`config.mk`:
```
export PLATFORM = asap7
export DESIGN_NAME = uart_rx_fsm
export DESIGN_NICKNAME = d
export VERILOG_FILES = /design/src/rtl/uart_rx_fsm.sv
export SDC_FILE = /design/constraint.sdc
export NUM_CORES = 1
export LEC_CHECK = 0
export BUFFER_PORTS_ARGS = -buffer_cell BUFx3_ASAP7_75t_R
export CORE_UTILIZATION = 45
export CORNER = TC
export DETAILED_ROUTE_END_ITERATION = 10
export PLACE_DENSITY = 0.65
export REMOVE_ABC_BUFFERS = 1
export SYNTH_ARGS = -nofsm -noshare
export SYNTH_HDL_FRONTEND = slang
export SYNTH_SLANG_ARGS = --single-unit
export TNS_END_PERCENT = 30
```
`constraint.sdc`:
```
# times in ps, capacitances in fF
create_clock -name clk -period 320 [get_ports clk]
set_input_delay 16 -clock clk [delete_from_list [all_inputs] [get_ports clk]]
set_output_delay 16 -clock clk [all_outputs]
set_load 2 [all_outputs]
```
`src/rtl/uart_rx_fsm.sv`:
```
// UART receiver: oversampled start detection with glitch rejection, LSB-first
// deserialisation, and a one-cycle valid or framing-error pulse per frame.
module uart_rx_fsm #(
  parameter int OVERSAMPLE = 16,
  parameter int DATA_BITS  = 8
) (
  input  logic                 clk,
  input  logic                 rst_n,
  input  logic                 sample_tick,
  input  logic                 rx,
  output logic [DATA_BITS-1:0] data_out,
  output logic                 data_valid,
  output logic                 framing_error,
  output logic                 busy
);

  localparam int TICK_W = $clog2(OVERSAMPLE);
  localparam int BIT_W  = $clog2(DATA_BITS);

  localparam logic [TICK_W-1:0] HALF_LAST = TICK_W'(OVERSAMPLE / 2 - 1);
  localparam logic [TICK_W-1:0] FULL_LAST = TICK_W'(OVERSAMPLE - 1);
  localparam logic [BIT_W-1:0]  BIT_LAST  = BIT_W'(DATA_BITS - 1);

  typedef enum logic [1:0] {IDLE, START, DATA, STOP} state_t;

  state_t               state, state_next;
  logic                 rx_meta, rx_s;
  logic [TICK_W-1:0]    tick_cnt, tick_next;
  logic [BIT_W-1:0]     bit_cnt, bit_next;
  logic [DATA_BITS-1:0] shift_reg, shift_next;
  logic [DATA_BITS-1:0] data_next;
  logic                 valid_next, ferr_next, busy_next;

  // rx is asynchronous, so it is synchronised on every clk regardless of sample_tick
  always_ff @(posedge clk) begin
    if (rst_n) begin
      rx_meta <= 1'b1;
      rx_s    <= 1'b1;
    end else begin
      rx_meta <= rx;
      rx_s    <= rx_meta;
    end
  end

  always_ff @(posedge clk) begin
    if (rst_n) begin
      state         <= IDLE;
      tick_cnt      <= '0;
      bit_cnt       <= '0;
      shift_reg     <= '0;
      data_out      <= '0;
      data_valid    <= 1'b0;
      framing_error <= 1'b0;
      busy          <= 1'b0;
    end else begin
      state         <= state_next;
      tick_cnt      <= tick_next;
      bit_cnt       <= bit_next;
      shift_reg     <= shift_next;
      data_out      <= data_next;
      data_valid    <= valid_next;
      framing_error <= ferr_next;
      busy          <= busy_next;
    end
  end

  // Leaving STOP at mid stop bit lets a following start edge be caught with no idle gap
  always_comb begin
    state_next = state;
    tick_next  = tick_cnt;
    bit_next   = bit_cnt;
    shift_next = shift_reg;
    data_next  = data_out;
    valid_next = 1'b0;
    ferr_next  = 1'b0;

    case (state)
      IDLE: begin
        if (sample_tick && !rx_s) begin
          state_next = START;
          tick_next  = '0;
        end
      end
      START: begin
        if (sample_tick) begin
          tick_next = tick_cnt + 1'b1;
          if (tick_cnt == HALF_LAST) begin
            if (!rx_s) begin
              state_next = DATA;
              tick_next  = '0;
              bit_next   = '0;
            end else begin
              state_next = IDLE;
            end
          end
        end
      end
      DATA: begin
        if (sample_tick) begin
          tick_next = tick_cnt + 1'b1;
          if (tick_cnt == FULL_LAST) begin
            shift_next = {rx_s, shift_reg[DATA_BITS-1:1]};
            tick_next  = '0;
            if (bit_cnt == BIT_LAST) begin
              state_next = STOP;
            end else begin
              bit_next = bit_cnt + 1'b1;
            end
          end
        end
      end
      STOP: begin
        if (sample_tick) begin
          tick_next = tick_cnt + 1'b1;
          if (tick_cnt == FULL_LAST) begin
            state_next = IDLE;
            if (rx_s) begin
              data_next  = shift_reg;
              valid_next = 1'b1;
            end else begin
              ferr_next = 1'b1;
            end
          end
        end
      end
      default: state_next = IDLE;
    endcase

    busy_next = (state_next != IDLE);
  end

endmodule

```
# After elaboration in Yosys (flattened, before gate mapping)

Index checks and enable logic that the tools add are counted.
Widths: inputs -> output; s select.

Logic and storage cells: 66
Output and inout bits: 11
Input bits: 4
Register bits after elaboration: 30

Add/sub/neg operators: 2
Equal/unequal tests: 14
Mux-type cells: 27
Reduce and logical (&&, ||, !) cells: 10
Bitwise operators: 3

Operators with widths:

| operator            | number |
|---|---|
| $mux 4              | 7 |
| $mux 2              | 9 |
| $mux 3              | 6 |
| $ne 2x2->1 const B  | 8 |
| $pmux 4 s4          | 1 |
| $pmux 2 s4          | 1 |
| $reduce_and 4->1    | 2 |
| $reduce_and 7->1    | 1 |
| $pmux 3 s2          | 1 |
| $add 4x1->4 const B | 1 |
| $eq 2x2->1 const B  | 2 |
| $eq 4x3->1 const B  | 1 |
| $eq 4x4->1 const B  | 1 |
| $reduce_bool 2->1   | 2 |
| $reduce_or 4->1     | 1 |
| $add 3x1->3 const B | 1 |
| $eq 3x3->1 const B  | 1 |
| $not 1->1           | 3 |
| $reduce_and 3->1    | 1 |
| $eq 2x1->1 const B  | 1 |
| $logic_not 2->1     | 1 |
| $mux 1              | 2 |
| $logic_and 1x1->1   | 1 |
| $logic_not 1->1     | 1 |

# Longest topological paths before layout

Gate-level depths: netlist of run 1.

Word-level depth: 6
Gate-level depth with buffers: 8
Gate-level depth less buffers: 5

# Least setup slack after synthesis of run 1

No wires, ideal clock.

Path kind: register to register
Start point: register tick_cnt[2]
End point: register data_out[2]
Stages on the path, launching flop included: 8
Slack: 47.5 ps
Period minus slack after synthesis: 272.5 ps
Setup time: 20.1 ps
Data required time: 299.9 ps
Buffers on the path: 3
Arrival time: 252.4 ps
Cell sequence: DFFHQNx1 > BUFx2 > OR5x1 > OR4x1 > BUFx6f > BUFx12f > NAND2x1 > OA211x2

Longest elaborated chain between the ends: 2

RTL lines:

| item                       | RTL line | RTL |
|---|---|---|
| start, declared            | 28       | `logic [TICK_W-1:0] tick_cnt, tick_next;` |
| start signal, assigned     | 57       | `tick_cnt <= tick_next;` |
| $eq 4x4->1                 | 115      | `if (tick_cnt == FULL_LAST) begin` |
| $reduce_and 4->1 (no line) | n/a      |  |
| end signal, assigned       | 60       | `data_out <= data_next;` |
| end, declared              | 11       | `output logic [DATA_BITS-1:0] data_out,` |

No other way between the ends.
A chain may end at the register's enable or synchronous reset.

# Worst setup path in the final report of run 1

Start point: register tick_cnt[1]
End point: register data_out[0]

Same word-level chain as after synthesis.

==> results.cfg, run 1 <==
[placed_design]
dpl_cell_area_um2 = 22.41
dp_hpwl_um = 218.4
port_buffers = 14
globalplace.congestion = 0.4859

[layout]
drive_gt1_frac = 0.3687
diodes = 0
syn_to_final_growth_pct = 14.52
final_cell_mix = INVx1, DFFHQNx1, NAND2x1
final_area_um2 = 23.46
nNetsFinal = 182

[timing]
whs_ps = 5.617
fin_crit_sh = 0.8567
hold_viol_final = 0
slew_violations = 0
finClkSkew_ps = 3.892
max_slew_margin = 0.5257
setup_tns_ps = 0
fin_crit_ps = 274.1
tightest_slew_ps = 151.8
finalSetupViolCount = 0
max_freq_mhz = 3648
rsz0062_at_grt = false

[clocking]
cts_setup_buffers = 0
post_cts_resized = 0
cts_max_level = 2
clkSlewWorstSetupHoldPaths_ps = 29
insertion_delay_ps = 49
cts_hold_buf = 4
cts_root_buf = BUFx2
cts_tree = done
clockBufferDepth = 2
numCtsBuffers = 5
cts.sinks = 30

[logic_synthesis]
synth_comb_area_leader = simple AND/OR/NAND/NOR gates
yosys.area_share.adder = 0
synth.cell_area_um2 = 20.49
synthDistinctLibCells = 28
synth_xor_area_frac = 0
syn_inst = 159
yosys_warnings = 1
synth-async-reset-ratio = 0
ys.flop_type = DFFHQNx1
synth_area_per_cell_um2 = 0.1288
yosysSeqAreaShare = 0.4270
synth-simple-area-share = 0.2427
synth-compound-area-share = 0.2071
synth-seq-cells = 30

[hold_path]
hp-start = rst_n
hold_depth = 3
hp-class = input port to flip-flop

[worst_setup_path]
cp_data_required_time_ps = 357
crit_type = flip-flop to flip-flop
start_kind = flip-flop
path_max_fanout = 17
endpoint_kind = flip-flop
cp-startpoint = tick_cnt[1]
r2r-start = tick_cnt[1]
crit_arrival_ps = 311
r2r_cells = 5

[route]
dr_wl_m4_um = 24
via_per_inst = 5.894
wl_per_cell_um = 1.357
drt_iter0_markers = 45
wl_m2_um = 132
wl_m3_um = 139
wirelength_um = 308
dr.pass1.iters = 3
vias = 1338
drc = 0
drtAntennaViolNets = 0

[pwr]
switching_share = 0.2206
vdd_drop_max_mv = 1.637
powerDensity_nw_per_um2 = 8299
seqPwrFrac = 0.574
p_comb_frac = 0.040
p_sw_uw = 42.94
clkPwrFrac = 0.386
p_int_uw = 151.7
leakage_nw = 22.74

[job]
maxCapViolCount = 0

[die]
dieHeight_um = 8.746
initial_core_util = 0.4721
row_count = 24
die-width_um = 8.746
die_area_um2 = 76.49
ios = 15
core-area_um2 = 43.39

[global_routing]
grt_overflow = 0
grt_usage = 0.05384
grt_max_degree = 25
grt_pass1_vias = 1249
grt_pass1_wl_um = 527

[status]
outcome = completed
-- stage by stage --
| stage | util | total power, mW | std cells | setup WS (ps) |
|---|---|---|---|---|
| final | 0.5407 | 0.1947 | 227 | 45.86 |
| after global routing | 0.5407 | 0.1987 | 227 | 38.92 |
| after CTS | 0.5407 | 0.1952 | 227 | 48.13 |
| after detailed placement | 0.5165 | 0.1236 | 215 | 48.60 |
| after global placement | 0.5165 | 0.1235 | 215 | 52.88 |
| after floorplan | - | 0.1205 | 148 | 33.40 |
-- metal layers --
| layer | vias up | share of wire | GRT usage |
|---|---|---|---|
| M1 | 562 | - | - |
| M2 | 706 | 0.43 | 0.1194 |
| M3 | 57 | 0.45 | 0.09619 |
| M4 | 13 | 0.078 | 0.02520 |
| M5 | 0 | 0.036 | 0.02413 |
| M6 | 0 | 0 | 0 |
| M7 | - | 0 | 0 |
-- worst max-delay path: stages (launching register included) --
cell and delay [ps]:
DFFHQNx1 75, OR5x1 62, OR4x1 41, BUFx3 34
NAND2x1 17, OA211x2 28
-- final timing paths --
kind                                    end  slack (ps)
worst max-delay path            data_out[0]          46
worst min-delay path                rx_meta           6
worst max register to register  data_out[0]          46
worst min register to register         rx_s          47
-- synth_stat cells (3+ instances only) --
cell type / instances / area (um^2)
AND2x2: 3 / 0.2624
AO21x1: 3 / 0.2624
NOR2x1: 8 / 0.6998
NAND2x1: 21 / 1.837
DFFHQNx1: 30 / 8.748
INVx1: 30 / 1.312
OA21x2: 10 / 1.021
BUFx2: 8 / 0.5832
OA211x2: 16 / 1.866
AND3x1: 5 / 0.4374
OR3x1: 3 / 0.2624
-- power by group through the flow --
stage | Clock (mW) | Sequential (mW) | Combinational [mW]
after CTS | 0.0756 | 0.112 | 0.00787
after detailed placement | 0 | 0.117 | 0.00699
after floorplan | 0 | 0.117 | 0.00387
after global routing | 0.0788 | 0.112 | 0.00825
after global placement | 0 | 0.117 | 0.00691
final | 0.0751 | 0.112 | 0.00786
-- cells by family after synthesis --
logic type,count (synthesis)
flops,30
compound gates,36
simple gates,51
buf+inv,42
-- layout make-up --
class / count / area [um^2]
multi-input cells: 87 / 9.215
flip-flops and latches: 30 / 8.748
fillers: 233 / 19.93
inverters: 31 / 1.385
repair buffers: 23 / 1.954
well taps: 48 / 1.400
clock buffers: 8 / 0.7582
No activity file was read; power rests on OpenSTA's default activity.
==> run 2, diff against run 1 <==
--- a/config.mk
+++ b/config.mk
@@ -6,10 +6,12 @@
 export NUM_CORES = 1
 export LEC_CHECK = 0
 export BUFFER_PORTS_ARGS = -buffer_cell BUFx3_ASAP7_75t_R
+export CELL_PAD_IN_SITES_DETAIL_PLACEMENT = 1
+export CELL_PAD_IN_SITES_GLOBAL_PLACEMENT = 1
 export CORE_UTILIZATION = 45
 export CORNER = TC
 export DETAILED_ROUTE_END_ITERATION = 10
-export PLACE_DENSITY = 0.65
+export PLACE_DENSITY_LB_ADDON = 0.1
 export REMOVE_ABC_BUFFERS = 1
 export SYNTH_ARGS = -nofsm -noshare
 export SYNTH_HDL_FRONTEND = slang
==> results.cfg, run 2 (same netlist as run 1, synthesis figures left out) <==
[route]
vias = 1344
via_per_inst = 5.921
drc = 0
drt_iter0_markers = 42
wirelength_um = 343
wl_per_cell_um = 1.511
dr.pass1.iters = 3
drtAntennaViolNets = 0

[placed_design]
port_buffers = 14
dp_cells = 214
globalplace.congestion = 0.4902
dpl_cell_area_um2 = 22.32
place_ws_ps = 47.01
dp_hpwl_um = 243.4

[timing]
hold_viol_final = 0
setup_tns_ps = 0
max_freq_mhz = 3636
fin_crit_sh = 0.8594
max_slew_margin = 0.5249
fin_crit_ps = 275.0
whs_ps = 7.583
finClkSkew_ps = 4.605
rsz0062_at_grt = false
slew_violations = 0
fin_ws_ps = 45.01
tightest_slew_ps = 152.0
finalSetupViolCount = 0

[clocking]
post_cts_resized = 0
insertion_delay_ps = 50
clkSlewWorstSetupHoldPaths_ps = 30
clockBufferDepth = 2
cts_root_buf = BUFx2
cts_tree = done
cts.sinks = 30
numCtsBuffers = 5
cts_max_level = 2

[layout]
final_cell_mix = INVx1, DFFHQNx1, NAND2x1
syn_to_final_growth_pct = 14.45
final_area_um2 = 23.44
multi_input_area_um2 = 9.215
diodes = 0
seqCellArea_um2 = 8.748
drive_gt1_frac = 0.3687
fin_util = 0.5403
fillCellCount = 305
nNetsFinal = 182
fin_cells = 227

[global_routing]
grt_usage = 0.05795
grt_pass1_wl_um = 574
grt_overflow = 0
grt_max_degree = 25
m3_usage = 0.1107
grtUsagem4 = 0.02091
busiest_layer = M2
m2_usage = 0.1323
grt_pass1_vias = 1299

[die]
initial_core_util = 0.4721
row_count = 24
ios = 15
core-area_um2 = 43.39
die-width_um = 8.746
dieHeight_um = 8.746
die_area_um2 = 76.49

[worst_setup_path]
r2r-start = tick_cnt[1]
start_kind = flip-flop
max_stage_delay_ps = 75
r2r_cells = 5
critPathTopFamily = simple AND/OR/NAND/NOR gates
rr_endpoint = data_out[4]
crit_buf_inv = 1
cp_num_cells = 5
endpoint_kind = flip-flop
cp_data_required_time_ps = 357
crit_slowest_cell = DFFHQNx1
crit_arrival_ps = 312
reg2reg_slack_ps = 45
cp_cell_sequence = OR5x1, OR4x1, BUFx3, NAND2x1, OA211x2
path_max_fanout = 17
crit_type = flip-flop to flip-flop

[pwr]
power_uw = 195.2
powerDensity_nw_per_um2 = 8325
vdd_drop_max_mv = 1.626
leakage_nw = 22.63

[status]
outcome = completed

[hold_path]
hold_depth = 3
hold_path_end = tick_cnt[3]
hp-start = sample_tick
hp-class = input port to flip-flop

[job]
maxCapViolCount = 0
[run 2: cell types whose count changed in the layout (fill, tap and decap cells not counted)]
cell	before	now
BUFx2	10	11
BUFx3	19	18
[run 2: how the worst max path moves through the flow]
stage	from	end	slack, ps
3_3_place_gp	tick_cnt[1]	data_out[7]	52
5_1_grt	tick_cnt[1]	data_out[7]	35
4_1_cts	tick_cnt[1]	data_out[3]	46
3_5_place_dp	tick_cnt[1]	data_out[4]	47
2_1_floorplan	tick_cnt[2]	data_out[0]	33
6_report	tick_cnt[1]	data_out[4]	45
[run 2: area by class of cell]
cell class              count  area share
multi-input cells          87      0.3930
repair buffers             23     0.08271
flip-flops and latches     30      0.3731
clock buffers               8     0.03234
inverters                  31     0.05908
well taps                  48     0.05970
[run 2: routing by layer]
layer,routed length [um],vias to the layer above
M7,0,-
M4,14,11
M1,-,562
M6,0,0
M3,162,31
M2,156,740
M5,9,0
[run 2: tightest hold or removal path, cell delays in order]
cell and delay [ps]:
BUFx3 22, AOI21x1 13, OA21x2 23
[run 2: repair_timing]
| item | in CTS | in global routing |
|---|---|---|
| setup buffers | 0 | 0 |
| hold buffers | 5 | 0 |
| hold endpoints to repair | 5 | 0 |
[run 2: where the power goes]
part / leakage, nW / internal [mW] / switching (mW)
Clock: 0.853 / 0.0376 / 0.0377
Sequential: 6.57 / 0.111 / 0.000770
Combinational: 15.2 / 0.00344 / 0.00480
Total: 22.6 / 0.152 / 0.0433
